## src/rtl/mem_arbiter_pkg.sv

```systemverilog
// Shared types for the instruction/data memory arbiter: FSM states, grant sides
// and default-width address/word typedefs.
package mem_arbiter_pkg;

   localparam int ADDR_W_DEF = 32;
   localparam int DATA_W_DEF = 32;

   typedef logic [ADDR_W_DEF-1:0] addr_t;
   typedef logic [DATA_W_DEF-1:0] word_t;

   typedef enum logic [1:0] {
      IDLE = 2'd0,
      DACC = 2'd1,
      IACC = 2'd2
   } arb_state_t;

   typedef enum logic {
      GNT_D = 1'b0,
      GNT_I = 1'b1
   } grant_t;

   function automatic logic is_access(arb_state_t s);
      return (s == DACC) || (s == IACC);
   endfunction

endpackage

```

## src/rtl/mem_arb_watchdog.sv

```systemverilog
// Access watchdog: counts access cycles without ram_ready, pulses expire when
// the count reaches TIMEOUT and holds a sticky err until reset.
module mem_arb_watchdog #(
   parameter int TIMEOUT = 255
) (
   input  logic CLK,
   input  logic nRST,
   input  logic active,
   input  logic ready,
   output logic expire,
   output logic err
);

   // The counter only ever holds 0..TIMEOUT-1; the TIMEOUT-th stalled cycle expires.
   localparam int CNT_W = (TIMEOUT < 2) ? 1 : $clog2(TIMEOUT);

   logic [CNT_W-1:0] count;

   assign expire = active && !ready && (count == CNT_W'(TIMEOUT - 1));

   // NOTE: sequential state uses non-blocking assignments so every flop samples
   // pre-edge values regardless of process ordering.
   always_ff @(posedge CLK or negedge nRST) begin
      if (!nRST) begin
         count <= '0;
      end else if (!active || ready || expire) begin
         count <= '0;
      end else begin
         count <= count + 1'b1;
      end
   end

   always_ff @(posedge CLK or negedge nRST) begin
      if (!nRST) begin
         err <= 1'b0;
      end else if (expire) begin
         err <= 1'b1;
      end
   end

endmodule

```

## src/rtl/mem_arbiter.sv

```systemverilog
// Arbitrates instruction fetch and data memory ports onto one single-ported RAM.
// Define MEM_ARBITER_FAIR_EN for alternating grants when both sides are pending.
module mem_arbiter
   import mem_arbiter_pkg::*;
#(
   parameter int ADDR_W  = 32,
   parameter int DATA_W  = 32,
   parameter int TIMEOUT = 255
) (
   input  logic              CLK,
   input  logic              nRST,
   input  logic              iREN,
   input  logic [ADDR_W-1:0] iaddr,
   output logic [DATA_W-1:0] iload,
   output logic              ihit,
   input  logic              dREN,
   input  logic              dWEN,
   input  logic [ADDR_W-1:0] daddr,
   input  logic [DATA_W-1:0] dstore,
   output logic [DATA_W-1:0] dload,
   output logic              dhit,
   output logic              ramREN,
   output logic              ramWEN,
   output logic [ADDR_W-1:0] ramaddr,
   output logic [DATA_W-1:0] ramstore,
   input  logic [DATA_W-1:0] ramload,
   input  logic              ram_ready,
   output logic              err
);

   arb_state_t        state, state_next;
   logic              d_req;
   logic              grant_d, grant_i;
   logic              expire;
   logic [ADDR_W-1:0] lat_addr;
   logic [DATA_W-1:0] lat_data;
   logic              lat_write;

   assign d_req = dREN || dWEN;

`ifdef MEM_ARBITER_FAIR_EN
   grant_t last_grant;

   // With both sides pending, the side that lost the previous contest wins.
   assign grant_d = (state == IDLE) && d_req && (!iREN || (last_grant == GNT_I));
   assign grant_i = (state == IDLE) && iREN && (!d_req || (last_grant == GNT_D));

   always_ff @(posedge CLK or negedge nRST) begin
      if (!nRST) begin
         last_grant <= GNT_D;
      end else if (grant_d) begin
         last_grant <= GNT_D;
      end else if (grant_i) begin
         last_grant <= GNT_I;
      end
   end
`else
   assign grant_d = (state == IDLE) && d_req;
   assign grant_i = (state == IDLE) && iREN && !d_req;
`endif

   mem_arb_watchdog #(
      .TIMEOUT (TIMEOUT)
   ) u_watchdog (
      .CLK    (CLK),
      .nRST   (nRST),
      .active (is_access(state)),
      .ready  (ram_ready),
      .expire (expire),
      .err    (err)
   );

   always_ff @(posedge CLK or negedge nRST) begin
      if (!nRST) begin
         state <= IDLE;
      end else begin
         state <= state_next;
      end
   end

   // The access latch freezes the request at grant time so a flush cannot cancel it.
   always_ff @(posedge CLK or negedge nRST) begin
      if (!nRST) begin
         lat_addr  <= '0;
         lat_data  <= '0;
         lat_write <= 1'b0;
      end else if (grant_d) begin
         lat_addr  <= daddr;
         lat_data  <= dstore;
         lat_write <= dWEN;
      end else if (grant_i) begin
         lat_addr  <= iaddr;
         lat_data  <= '0;
         lat_write <= 1'b0;
      end
   end

   // NOTE: every output of this block gets a default first, so no path leaves a
   // signal unassigned and no latch is inferred.
   always_comb begin
      state_next = state;
      unique case (state)
         IDLE: begin
            if (grant_d) begin
               state_next = DACC;
            end else if (grant_i) begin
               state_next = IACC;
            end
         end
         DACC, IACC: begin
            if (ram_ready || expire) begin
               state_next = IDLE;
            end
         end
         default: state_next = IDLE;
      endcase
   end

   always_comb begin
      ramREN   = 1'b0;
      ramWEN   = 1'b0;
      ramaddr  = '0;
      ramstore = '0;
      dhit     = 1'b0;
      dload    = '0;
      ihit     = 1'b0;
      iload    = '0;
      unique case (state)
         DACC: begin
            ramREN  = !lat_write;
            ramWEN  = lat_write;
            ramaddr = lat_addr;
            if (lat_write) begin
               ramstore = lat_data;
            end
            if (ram_ready) begin
               dhit  = 1'b1;
               dload = ramload;
            end
         end
         IACC: begin
            ramREN  = 1'b1;
            ramaddr = lat_addr;
            if (ram_ready) begin
               ihit  = 1'b1;
               iload = ramload;
            end
         end
         default: ;
      endcase
   end

endmodule

```

## config.mk

```make
export PLATFORM = ihp-sg13g2
export DESIGN_NAME = mem_arbiter
export DESIGN_NICKNAME = d
export VERILOG_FILES = /design/src/rtl/mem_arbiter_pkg.sv /design/src/rtl/mem_arb_watchdog.sv /design/src/rtl/mem_arbiter.sv
export SDC_FILE = /design/constraint.sdc
export NUM_CORES = 1
export LEC_CHECK = 0
export BUFFER_PORTS_ARGS = -buffer_cell sg13g2_buf_4
export CAP_MARGIN = 10
export CORE_MARGIN = 17
export CORE_UTILIZATION = 48
export CTS_BUF_LIST = sg13g2_buf_2 sg13g2_buf_4 sg13g2_buf_8
export DETAILED_ROUTE_END_ITERATION = 16
export GPL_ROUTABILITY_DRIVEN = 0
export PLACE_DENSITY = 0.84
export SLEW_MARGIN = 0
export SYNTH_ARGS = -nofsm -noshare
export SYNTH_HDL_FRONTEND = slang
export SYNTH_SLANG_ARGS = --single-unit
```

## constraint.sdc

```tcl
create_clock -name CLK -period 1.3 [get_ports CLK]
set_input_delay 0.26 -clock CLK [delete_from_list [all_inputs] [get_ports CLK]]
set_output_delay 0.26 -clock CLK [all_outputs]
set_load 0.05 [all_outputs]
```

After elaboration in Yosys (flattened, before gate mapping)
Cells that the tools add are included.
W data, S select, Z words.
{"block": "word_totals", "reg_bits": 76, "out_inout_bits": 133}
{"block": "classes", "add_sub_neg": 1, "eq_ne": 5, "n_reduce_logical": 18, "n_mux": 22}
{"operator": "$mux W32", "n": 10}
{"operator": "$add A8 B1 Y8 const B", "n": 1}
{"operator": "$eq A8 B8 Y1 const B", "n": 1}
{"operator": "$mux W8", "n": 1}
{"operator": "$mux W1", "n": 6}
{"operator": "$mux W2", "n": 3}
{"operator": "$logic_and A1 B1 Y1", "n": 5}
{"operator": "$logic_or A1 B1 Y1", "n": 5}
{"operator": "$logic_not A1 Y1", "n": 4}
{"operator": "$pmux W2 S2", "n": 1}
{"operator": "$ne A3 B3 Y1 const B", "n": 1}
{"operator": "$eq A2 B1 Y1 const B", "n": 1}
{"operator": "$eq A2 B2 Y1 const B", "n": 1}
{"operator": "$logic_not A2 Y1", "n": 1}
{"operator": "$ne A2 B1 Y1 const B", "n": 1}
{"operator": "$pmux W1 S2", "n": 1}
{"operator": "$reduce_and A2 Y1", "n": 1}
{"operator": "$reduce_bool A2 Y1", "n": 1}
{"operator": "$reduce_or A2 Y1", "n": 1}

Longest topological paths before layout
Gate-level depths: netlist (run 1).
{"block": "logic_depth", "word_depth": 7, "ltp_mapped": 7, "ltp_nobuf": 4}

By module
Synthesis (run 1) repeated with hierarchy kept, for this count alone.
{"block": "hier_totals", "cells_unflattened": 543, "hier_area_um2": 8270.0}
{"mod": "mem_arbiter", "cells_per_inst": 497, "area_each_um2": 7448.1, "seq_area_each_um2": 3282.2, "n_inst": 1}
{"mod": "mem_arb_watchdog", "cells_per_inst": 46, "area_each_um2": 821.9, "seq_area_each_um2": 440.9, "n_inst": 1}

Worst setup path before layout (run 1)
Ideal clock, no wire load.
{"block": "synth_timing", "path_type": "reg2out", "start": "reg state[1]", "end": "out iload[22]", "path_slack_ns": 0.080, "stages_incl_launch_ff": 6, "n_path_buf": 2, "arrival_time_ns": 0.960, "cell_sequence": "dfrbpq_1 -> nor2b_1 -> and2_1 -> buf_2 -> buf_2 -> and2_1"}
{"block": "synth_between", "elab_chain_len": 2}
{"item": "start, declared", "line": "mem_arbiter.sv:31", "text": "arb_state_t state, state_next;"}
{"item": "start signal, assigned", "line": "mem_arbiter.sv:77", "text": "state <= state_next;"}
{"item": "$eq A2 B2 Y1", "line": "mem_arbiter.sv:128", "text": "unique case (state)"}
{"item": "$mux W32", "line": "mem_arbiter.sv:128"}
{"item": "end, declared", "line": "mem_arbiter.sv:14", "text": "output logic [DATA_W-1:0] iload,"}
No other way between the ends.

Final worst setup path (run 1)
{"block": "layout_timing", "start": "reg state[1]", "end": "out ramaddr[5]"}
{"block": "layout_between", "elab_chain_len": 3, "word_cells_on_any_way": 4}
{"item": "$eq A2 B1 Y1 / $eq A2 B2 Y1 (equally long branches)", "line": "mem_arbiter.sv:128"}
{"item": "$reduce_or A2 Y1 (no line) (*)"}
{"item": "$mux W32 (*)", "line": "mem_arbiter.sv:128"}
{"item": "end, declared", "line": "mem_arbiter.sv:24", "text": "output logic [ADDR_W-1:0] ramaddr,"}
Every way passes the cells marked *; elsewhere a longest branch is shown, timed or not.

==> summary.md, run 1 <==
| Metric | Value |
|---|---|
| Clock Tree Root | buf_4 |
| Net Count, Synth | 559 |
| Crit-path max cell delay | 0.21 ns |
| Buf+Inv Stages, Crit Path | 5 |
| Clock skew | 0.00950 ns |
| P_leak | 337 nW |
| Die Wd | 162 um |
| Layout area overhead | 84.3% |
| Pins over their fanout limit | 1 |
| Die height | 162 um |
| H-Tree Depth | 4 |
| Cts bufs inserted | 17 |
| CP max-delay cell | dfrbpq_2 |
| Clk sinks | 76 |
| Synthesized cell area | 0.00791 mm^2 |
| Vias after detailed routing | 5016 |
| Dominant cell by count in the synthesized netlist | and2_1 |
| N_taps | 0 |
| Slew Limit Fails | 0 |
| Worst r2r src | state[1]$_DFFE_PN0P_ |
| FP Rows | 33 |
| Unrepaired setup endpoints after global routing | yes |
| First-pass GRT wire length | 39700 um |
| Mapped Cells | 425 |
| Post-DP HPWL | 19300 um |
| Initial Utilization | 0.496 |
| Share of cells above drive strength 1 | 0.527 |
| Fin. Hold Viols | 0 |
| Largest delay share family, worst path | buffers and inverters |
| Outcome | finished with violations |
| Number of I/O port buffers | 266 |
| Tot GR Track Use | 0.140 |
| Critical path, cell by cell | buf_8, xor2_1, buf_8, buf_16, buf_16, and2_1, buf_8 |
| Routed WL per cell | 41.9 um |
| PD cells | 1190 mW/mm^2 |
| Worst vdd ir | 10.7 mV |
| Post-layout nets | 898 |
| Final instance area | 0.0146 mm^2 |
| HP Class | in2reg |
| Tmin final | 1.56 ns |
| Worst Setup SP | state[1]$_DFFE_PN0P_ |
| Post-route ant nets | 0 |
| Top cells by count, synth | and2_1 (165), dfrbpq_1 (76), mux2_1 (65), a21o_1 (35), buf_2 (14) |
| Critical Path RT | 1.04 ns |
| Share of the synthesized area in the top cell type | 0.471 |
| Crit path kind | reg2out |
| CTS tree | done |
| Period utilisation layout | 1.20 |
| Die footprint | 0.0264 mm^2 |
| Syn. warnings | 1 |
| Total power | 17.3 mW |
| Top cell by count, worst path | buf_8 |
| Placement Cell Area | 0.0118 mm^2 |
| Ant diodes | 0 |
| Flops & latches, synth | 76 |
| Final Worst Setup Slack | -0.260 ns |
| Routed wire length | 32100 um |
| Fmax | 641 MHz |
| Endpoint class of the critical path | output port |
| Vias in the first global route | 4655 |
| Initial antenna violation count | 0 |
| Placeable core area | 0.0159 mm^2 |
| Hold_sp | daddr[17] |
| Seq/Total Area, Yosys | 0.471 |
| DR iter-0 viols | 481 |
| CP max FO | 8 |
| CP arrival | 1.30 ns |
| Max clock buf depth | 2 |
| Drt drc | 0 |
| Main synth FF type | dfrbpq_1 |
| Worst skew pair latency | 0.34 ns |
| Relative slew slack | 0.877 |
| Crit start category | flip-flop |
| Synth area leaders | dfrbpq_1 (47%), and2_1 (19%), mux2_1 (15%), a21o_1 (5.6%), buf_8 (3.0%) |
| Leading area contributor after synthesis | dfrbpq_1 |
| Synth Area per Inst | 18.6 um^2 |
| Largest net degree at the start of global routing | 17 |
| DR pass1 iterations | 5 |
| Worst-path clk slew | 0.04 ns |
| Vias per inst | 6.55 |
| Slew @ Worst Pin | 0.308 ns |
| Finish-stage setup viols | 132 |
| Cell variety after synth | 30 |
| I/O pins | 267 |
| Total gr overflow | 0 |
| Max-cap violations | 0 |
| Failing checks | fanout limit, setup timing |
==> what timing repair did <==
action	in CTS	in global routing
setup buffers	15	9
pin swaps	52	31
hold buffers	0	0
gates resized for setup	193	77
endpoints found under the setup margin	131	145
==> cell usage in the layout (no fill, tap or decap) <==
master,count
buf_8,170
buf_4,138
and2_1,120
dfrbpq_1,74
mux2_1,65
and2_2,45
a21o_1,35
buf_1,28
buf_2,19
buf_16,16
o21ai_1,7
nor2_1,6
inv_1,6
a21oi_1,5
nand3_1,4
nor2b_2,3
nor2_2,3
nand2_2,2
nand3b_1,2
nand4_1,2
nor3_2,2
nand2b_2,2
inv_2,2
dfrbpq_2,2
xor2_1,1
nand2b_1,1
nor3_1,1
nand2_1,1
or2_1,1
or3_1,1
xnor2_1,1
or4_1,1
==> area by class of cell <==
type                       count  area, um^2
clock inverter                 4        21.8
clock buffer                  17         392
inverter                       4        25.4
fill                         328        1360
timing repair buffer         354        6720
sequential                    76        3730
multi-input combinational    311        3680
==> per-layer routing <==
metal	track usage	up-vias	routed length, um
Metal4	0.0187	6	2830
Metal5	0	-	39
Metal1	-	2138	-
Metal3	0.164	326	10600
Metal2	0.411	2546	18600
==> logic make-up after synthesis <==
logic type,after synthesis,share of synthesized area
buf+inv,38,0.0750
mux,65,0.149
compound gates,47,0.0700
simple gates,197,0.231
flops,76,0.471
xor+xnor,2,0.00367
==> state kept, by name, summed over array words and instances (netlist names) <==
signal / flops
lat_data: 32
u_watchdog.err: 1
u_watchdog.count: 8
lat_addr: 32
state: 2
lat_write: 1
==> worst paths after layout <==
| kind | endpoint | slack, ns | depth (start not counted) |
|---|---|---|---|
| max in group asynchronous | lat_addr[19]$_DFFE_PN0P_ | 0.67 | 3 |
| hold reg to reg | u_watchdog.err$_DFFE_PN0P_ | 0.30 | 1 |
| setup reg to reg | state[0]$_DFFE_PN0P_ | -0.01 | 7 |
| hold / removal | lat_addr[17]$_DFFE_PN0P_ | 0.12 | 2 |
| setup / recovery | ramaddr[5] | -0.26 | 7 |
| min in group asynchronous | lat_addr[8]$_DFFE_PN0P_ | 0.15 | 1 |
==> metrics by stage <==
stage          setup WS, ns  setup TNS (ns)  utilization  hold slack [ns]  instances
2_1_floorplan        0.0802               0            -            0.290        425
3_3_place_gp         0.0597               0        0.742            0.281        722
3_5_place_dp        -0.0682          -0.483        0.742            0.286        723
4_1_cts              -0.211          -17.69        0.879            0.114        759
5_1_grt              -0.347          -38.81        0.915           0.0934        766
6_report             -0.260          -28.20        0.915            0.120        766
==> where the power goes <==
| part | total [mW] | switching [mW] | internal, mW |
|---|---|---|---|
| combinational | 10.6 | 4.81 | 5.83 |
| clock | 1.64 | 0.703 | 0.937 |
| sequential | 5.02 | 0.455 | 4.56 |
| total | 17.3 | 5.96 | 11.3 |
No activity file was read; power rests on OpenSTA's default activity.
==> run 2, diff against run 1 <==
--- a/config.mk
+++ b/config.mk
@@ -7,7 +7,6 @@
 export LEC_CHECK = 0
 export BUFFER_PORTS_ARGS = -buffer_cell sg13g2_buf_4
 export CAP_MARGIN = 10
-export CORE_MARGIN = 17
 export CORE_UTILIZATION = 48
 export CTS_BUF_LIST = sg13g2_buf_2 sg13g2_buf_4 sg13g2_buf_8
 export DETAILED_ROUTE_END_ITERATION = 16
==> summary.md, run 2 (synthesized netlist as in run 1, its figures left out) <==
| Metric | Value |
|---|---|
| Outcome | finished with violations |
| Failing checks | fanout limit, setup timing |
| Initial antenna violation count | 0 (unchanged) |
| CP arrival | 1.28 ns (-0.02 ns) |
| FP Rows | 33 (unchanged) |
| # placed instances | 719 (-0.55%) |
| Max clock buf depth | 2 (unchanged) |
| DR pass1 iterations | 5 (unchanged) |
| Vias per inst | 6.14 (-6.3%) |
| Fill cells | 385 (+17%) |
| First-pass GRT wire length | 38100 um (-4.1%) |
| Largest delay share family, worst path | buffers and inverters |
| Vias in the first global route | 4631 (-0.52%) |
| Ant diodes | 0 (unchanged) |
| Tot GR Track Use | 0.132 (-0.00859) |
| Relative slew slack | 0.892 (+0.0145) |
| Clock Tree Root | buf_4 |
| P_leak | 334 nW (-0.81%) |
| Register Area | 0.00373 mm^2 (unchanged) |
| Tmin final | 1.54 ns (-0.0202 ns) |
| H-Tree Depth | 4 (unchanged) |
| HP Class | in2reg |
| Initial Utilization | 0.496 (unchanged) |
| CTS tree | done |
| Crit start category | flip-flop |
| Critical Path RT | 1.04 ns (about the same) |
| DR iter-0 viols | 446 (-7.3%) |
| Die footprint | 0.0267 mm^2 (+1.2%) |
| Hold-fix buffers, CTS | 0 (unchanged) |
| Finish-stage setup viols | 131 (-0.76%) |
| Worst-path clk slew | 0.03 ns (about the same) |
| Clk sinks | 76 (unchanged) |
| Pins over their fanout limit | 1 (unchanged) |
| Unrepaired setup endpoints after global routing | yes |
| Slew Limit Fails | 0 (unchanged) |
| Die height | 163 um (+0.62%) |
| TNS Setup | -21.32 ns (+6.88 ns) |
| Share of cells above drive strength 1 | 0.516 (-0.0110) |
| Number of I/O port buffers | 266 (unchanged) |
| Final core utilization | 0.903 (-0.0120) |
| CP max-delay cell | dfrbpq_2 |
| I/O pins | 267 (unchanged) |
| PD cells | 1150 mW/mm^2 (-3.0%) |
| Routed WL per cell | 38.1 um (-9.0%) |
| Die Wd | 163 um (+0.62%) |
| Total gr overflow | 0 (unchanged) |
| Worst vdd ir | 17.6 mV (+64%) |
| Layout area overhead | 81.9% |
| Placeable core area | 0.0159 mm^2 (unchanged) |
| Post-layout nets | 893 (-0.56%) |
| N_taps | 0 (unchanged) |
| Post-DP HPWL | 18900 um (-1.8%) |
| Largest net degree at the start of global routing | 17 (unchanged) |
| Post-route ant nets | 0 (unchanged) |
| Slew @ Worst Pin | 0.272 ns (-0.0365 ns) |
| Final Worst Setup Slack | -0.240 ns (+0.0202 ns) |
| Fin. Hold Viols | 0 (unchanged) |
| Commonest non-fill, non-tap cells in the layout | buf_8 (168), buf_4 (138), and2_1 (122) |
| Crit-path max cell delay | 0.21 ns (about the same) |
| Clock skew | 0.00511 ns (-0.00439 ns) |
| Cts bufs inserted | 17 (unchanged) |
| Drt drc | 0 (unchanged) |
| Period utilisation layout | 1.18 (-0.0156) |
| Worst skew pair latency | 0.33 ns (about the same) |
| Multi-input gate area | 0.00368 mm^2 (about the same) |
| Endpoint class of the critical path | output port |
| Commonest non-fill, non-tap cell in the layout | buf_8 |
| Vias after detailed routing | 4670 (-6.9%) |
| Fmax | 649 MHz (+1.3%) |
| Biggest registers after layout | lat_addr (32), lat_data (32), u_watchdog.count (8) |
| Max-cap violations | 0 (unchanged) |
| Routed wire length | 29000 um (-9.6%) |
| Crit path kind | reg2out |
| Non-filler cells, final | 761 (-0.65%) |
| Critical path, cell by cell | buf_1, nor2_2, and2_2, buf_8, buf_1, and2_1, buf_8 |
| Buf+Inv Stages, Crit Path | 4 (-1) |
| CP max FO | 7 (-1) |
-- run 2: layout make-up --
| type | count | area share |
|---|---|---|
| timing repair buffer | 349 | 0.454 |
| multi-input combinational | 311 | 0.256 |
| clock inverter | 4 | 0.00151 |
| inverter | 4 | 0.00202 |
| clock buffer | 17 | 0.0273 |
| sequential | 76 | 0.259 |
-- run 2: worst paths after layout --
check,start,endpoint,slack (ns),cells after the start
max,state[1]$_DFFE_PN0P_,dload[25],-0.24,7
max in group asynchronous,nRST,u_watchdog.count[6]$_DFF_PN0_,0.72,3
max reg2reg,state[0]$_DFFE_PN0P_,lat_addr[25]$_DFFE_PN0P_,0.02,8
min,daddr[8],lat_addr[8]$_DFFE_PN0P_,0.12,2
min reg2reg,lat_data[6]$_DFFE_PN0P_,lat_data[6]$_DFFE_PN0P_,0.31,1
min in group asynchronous,nRST,lat_data[23]$_DFFE_PN0P_,0.14,1
-- run 2: where the power goes --
group | internal, mW | total (mW) | switching (mW)
registers | 4.56 | 4.98 | 0.419
logic | 5.38 | 9.96 | 4.58
clock network | 0.936 | 1.61 | 0.677
total | 10.9 | 16.6 | 5.68
-- run 2: per-layer routing --
layer,routed length (um),track usage,up-vias
Metal1,-,-,2135
Metal5,28,0,-
Metal4,1960,0.00704,6
Metal2,17500,0.391,2315
Metal3,9510,0.157,214
-- run 2: worst register-to-register path: cells and delay by family (launching register included) --
| kind | cells | stage delay [ns] |
|---|---|---|
| buf+inv | 4 | 0.44 |
| flops | 1 | 0.21 |
| mux | 2 | 0.28 |
| simple gates | 2 | 0.23 |
-- run 2: what timing repair did --
action	4_1_cts	5_1_grt
setup buffers	14	13
pin swaps	80	11
endpoints found under the setup margin	131	150
resized for setup	194	70
-- run 2: metrics by stage --
stage / power (mW) / instance area [um^2] / hold WS, ns / worst slack (ns)
2_1_floorplan: 9.93 / 7910 / 0.290 / 0.0802
3_3_place_gp: 12.0 / 11800 / 0.280 / 0.0948
3_5_place_dp: 12.1 / 11800 / 0.285 / -0.0364
4_1_cts: 15.8 / 14000 / 0.101 / -0.200
5_1_grt: 17.1 / 14400 / 0.0794 / -0.323
6_report: 16.6 / 14400 / 0.120 / -0.240
==> run 3, diff against run 2 <==
--- a/config.mk
+++ b/config.mk
@@ -7,6 +7,7 @@
 export LEC_CHECK = 0
 export BUFFER_PORTS_ARGS = -buffer_cell sg13g2_buf_4
 export CAP_MARGIN = 10
+export CORE_ASPECT_RATIO = 2
 export CORE_UTILIZATION = 48
 export CTS_BUF_LIST = sg13g2_buf_2 sg13g2_buf_4 sg13g2_buf_8
 export DETAILED_ROUTE_END_ITERATION = 16
==> summary.md, run 3 (synthesized netlist as in run 1, its figures left out) <==
| Metric | Value |
|---|---|
| Min Hold Slack | 0.225 ns (+0.105 ns) |
| Top cell by count, worst path | buf_8 |
| CTS tree | done |
| Placeable core area | 0.0160 mm^2 (+0.66%) |
| Endpoint class of the critical path | output port |
| Post-DP HPWL | 19900 um (+5.3%) |
| Share of cells above drive strength 1 | 0.504 (-0.0124) |
| DR iter-0 viols | 388 (-13%) |
| Vias after detailed routing | 4488 (-3.9%) |
| Crit-path max cell delay | 0.21 ns (about the same) |
| Ant diodes | 0 (unchanged) |
| Fin. Hold Viols | 0 (unchanged) |
| Number of I/O port buffers | 266 (unchanged) |
| Clock Tree Root | buf_8 |
| Vias per inst | 5.98 (-2.5%) |
| Slew Limit Fails | 0 (unchanged) |
| H-Tree Depth | 4 (unchanged) |
| Die height | 217 um (+33%) |
| Tmin final | 1.37 ns (-0.173 ns) |
| Post-layout nets | 882 (-1.2%) |
| Layout area overhead | 77.1% |
| Vias in the first global route | 4364 (-5.8%) |
| Net Sw Frac | 0.345 (+0.00213) |
| DP Worst Slack | 0.00500 ns (+0.0414 ns) |
| CP arrival | 1.11 ns (-0.17 ns) |
| FP Rows | 47 (+42%) |
| CP max FO | 7 (unchanged) |
| Finish-stage setup viols | 54 (-59%) |
| Final core utilization | 0.873 (-0.0296) |
| Total gr overflow | 0 (unchanged) |
| N_taps | 0 (unchanged) |
| Commonest non-fill, non-tap cells in the layout | buf_8 (164), buf_4 (139), and2_1 (127) |
| Slew @ Worst Pin | 0.256 ns (-0.0156 ns) |
| Die Wd | 126 um (-23%) |
| Worst skew pair latency | 0.23 ns (-0.10 ns) |
| Crit path kind | reg2out |
| P_leak | 350 nW (+4.7%) |
| Net Switching | 5.59 mW (-1.6%) |
| Largest delay share family, worst path | simple AND/OR/NAND/NOR gates |
| First-pass GRT wire length | 36000 um (-5.3%) |
| Unrepaired setup endpoints after global routing | yes |
| Failing checks | fanout limit, setup timing |
| Worst vdd ir | 18.5 mV (+4.9%) |
| Max-cap violations | 0 (unchanged) |
| Routed wire length | 28400 um (-2.0%) |
| Cts bufs inserted | 17 (unchanged) |
| Max clock buf depth | 2 (unchanged) |
| Biggest registers after layout | lat_addr (32), lat_data (32), u_watchdog.count (8) |
| Comb power frac | 0.594 (-0.008) |
| PD cells | 1160 mW/mm^2 (+0.47%) |
| Initial antenna violation count | 0 (unchanged) |
| Period utilisation layout | 1.05 (-0.133) |
| Routed WL per cell | 37.9 um (-0.61%) |
| Critical path, cell by cell | nor2b_2, and2_2, buf_8, buf_8, and2_1, buf_8 |
| CP max-delay cell | dfrbpq_2 |
| Die footprint | 0.0272 mm^2 (+2.0%) |
| Drt drc | 0 (unchanged) |
| HP Class | in2reg |
| Outcome | finished with violations |
| Post-route ant nets | 0 (unchanged) |
| Worst-path clk slew | 0.03 ns (about the same) |
| Final Worst Setup Slack | -0.0672 ns (+0.173 ns) |
| Reg power frac | 0.307 (+0.006) |
| Tot GR Track Use | 0.124 (-0.00747) |
| I/O pins | 267 (unchanged) |
| Pins over their fanout limit | 1 (unchanged) |
| P_int | 10.6 mW (-2.5%) |
| Largest net degree at the start of global routing | 17 (unchanged) |
| Clock skew | 0.00682 ns (+0.00171 ns) |
| DR pass1 iterations | 4 (-1) |
| Crit start category | flip-flop |
| Buf+Inv Stages, Crit Path | 3 (-1) |
| Fmax | 731 MHz (+13%) |
| Clk sinks | 76 (unchanged) |
| Commonest non-fill, non-tap cell in the layout | buf_8 |
| Critical Path RT | 1.04 ns (about the same) |
| Relative slew slack | 0.898 (+0.00623) |
| Initial Utilization | 0.493 (-0.00326) |
| Clock power frac | 0.098 (about the same) |
## run 3: cell types whose count changed in the layout (fill, tap and decap cells not counted), sizes merged
cell / delta
buf: -11
## run 3: cell type report
type / instances / area, um^2
repair buffers: 338 / 6160
fillers: 440 / 2030
flip-flops and latches: 76 / 3730
clock inverters: 4 / 21.8
inverters: 4 / 27.2
multi-input cells: 311 / 3670
clock buffers: 17 / 401
## run 3: worst register-to-register path, stage by stage (launching register included)
cell and delay, ns:
dfrbpq_2 0.21, buf_2 0.10, nor2_2 0.11, nand2b_2 0.14, and2_2 0.18, buf_1 0.18, a21o_1 0.16
## run 3: final timing paths
kind	from	endpoint	slack, ns	cells past startpoint
max in group asynchronous	nRST	lat_addr[19]$_DFFE_PN0P_	0.59	3
min	iREN	state[1]$_DFFE_PN0P_	0.22	3
min in group asynchronous	nRST	lat_addr[7]$_DFFE_PN0P_	0.25	1
min reg2reg	u_watchdog.err$_DFFE_PN0P_	u_watchdog.err$_DFFE_PN0P_	0.30	1
max	state[1]$_DFFE_PN0P_	iload[1]	-0.07	6
max reg2reg	state[1]$_DFFE_PN0P_	lat_data[1]$_DFFE_PN0P_	0.11	6
## run 3: per-stage QoR
step                      cell area [um^2]  setup TNS [ns]  total power [mW]  instances
after global placement               11700               0              11.9        718
final                                14000           -2.12              16.2        750
after global routing                 14000           -7.68              16.7        750
after detailed placement             11700               0              12.1        718
after CTS                            13300          -0.704              14.7        748
after floorplan                       7910               0              9.93        425
## run 3: per-layer routing
metal	global-route usage	wire length (um)
Metal5	0	20
Metal3	0.169	11000
Metal4	0.00746	1160
Metal2	0.341	16200
## run 3: power by group through the flow
| stage | logic, mW | clock network (mW) | registers, mW |
|---|---|---|---|
| 3_3_place_gp | 7.03 | 0 | 4.90 |
| 6_report | 9.62 | 1.59 | 4.98 |
| 3_5_place_dp | 7.16 | 0 | 4.94 |
| 4_1_cts | 8.21 | 1.59 | 4.92 |
| 5_1_grt | 9.94 | 1.70 | 5.04 |
| 2_1_floorplan | 5.13 | 0 | 4.80 |
## run 3: repair_timing
| item | in CTS | in global routing |
|---|---|---|
| endpoints found under the hold margin | 0 | 0 |
| setup endpoints to repair | 127 | 130 |
| pin swaps | 58 | 32 |
| setup buffers | 9 | 3 |
| gates resized for setup | 125 | 106 |
| hold buffers | 0 | 0 |
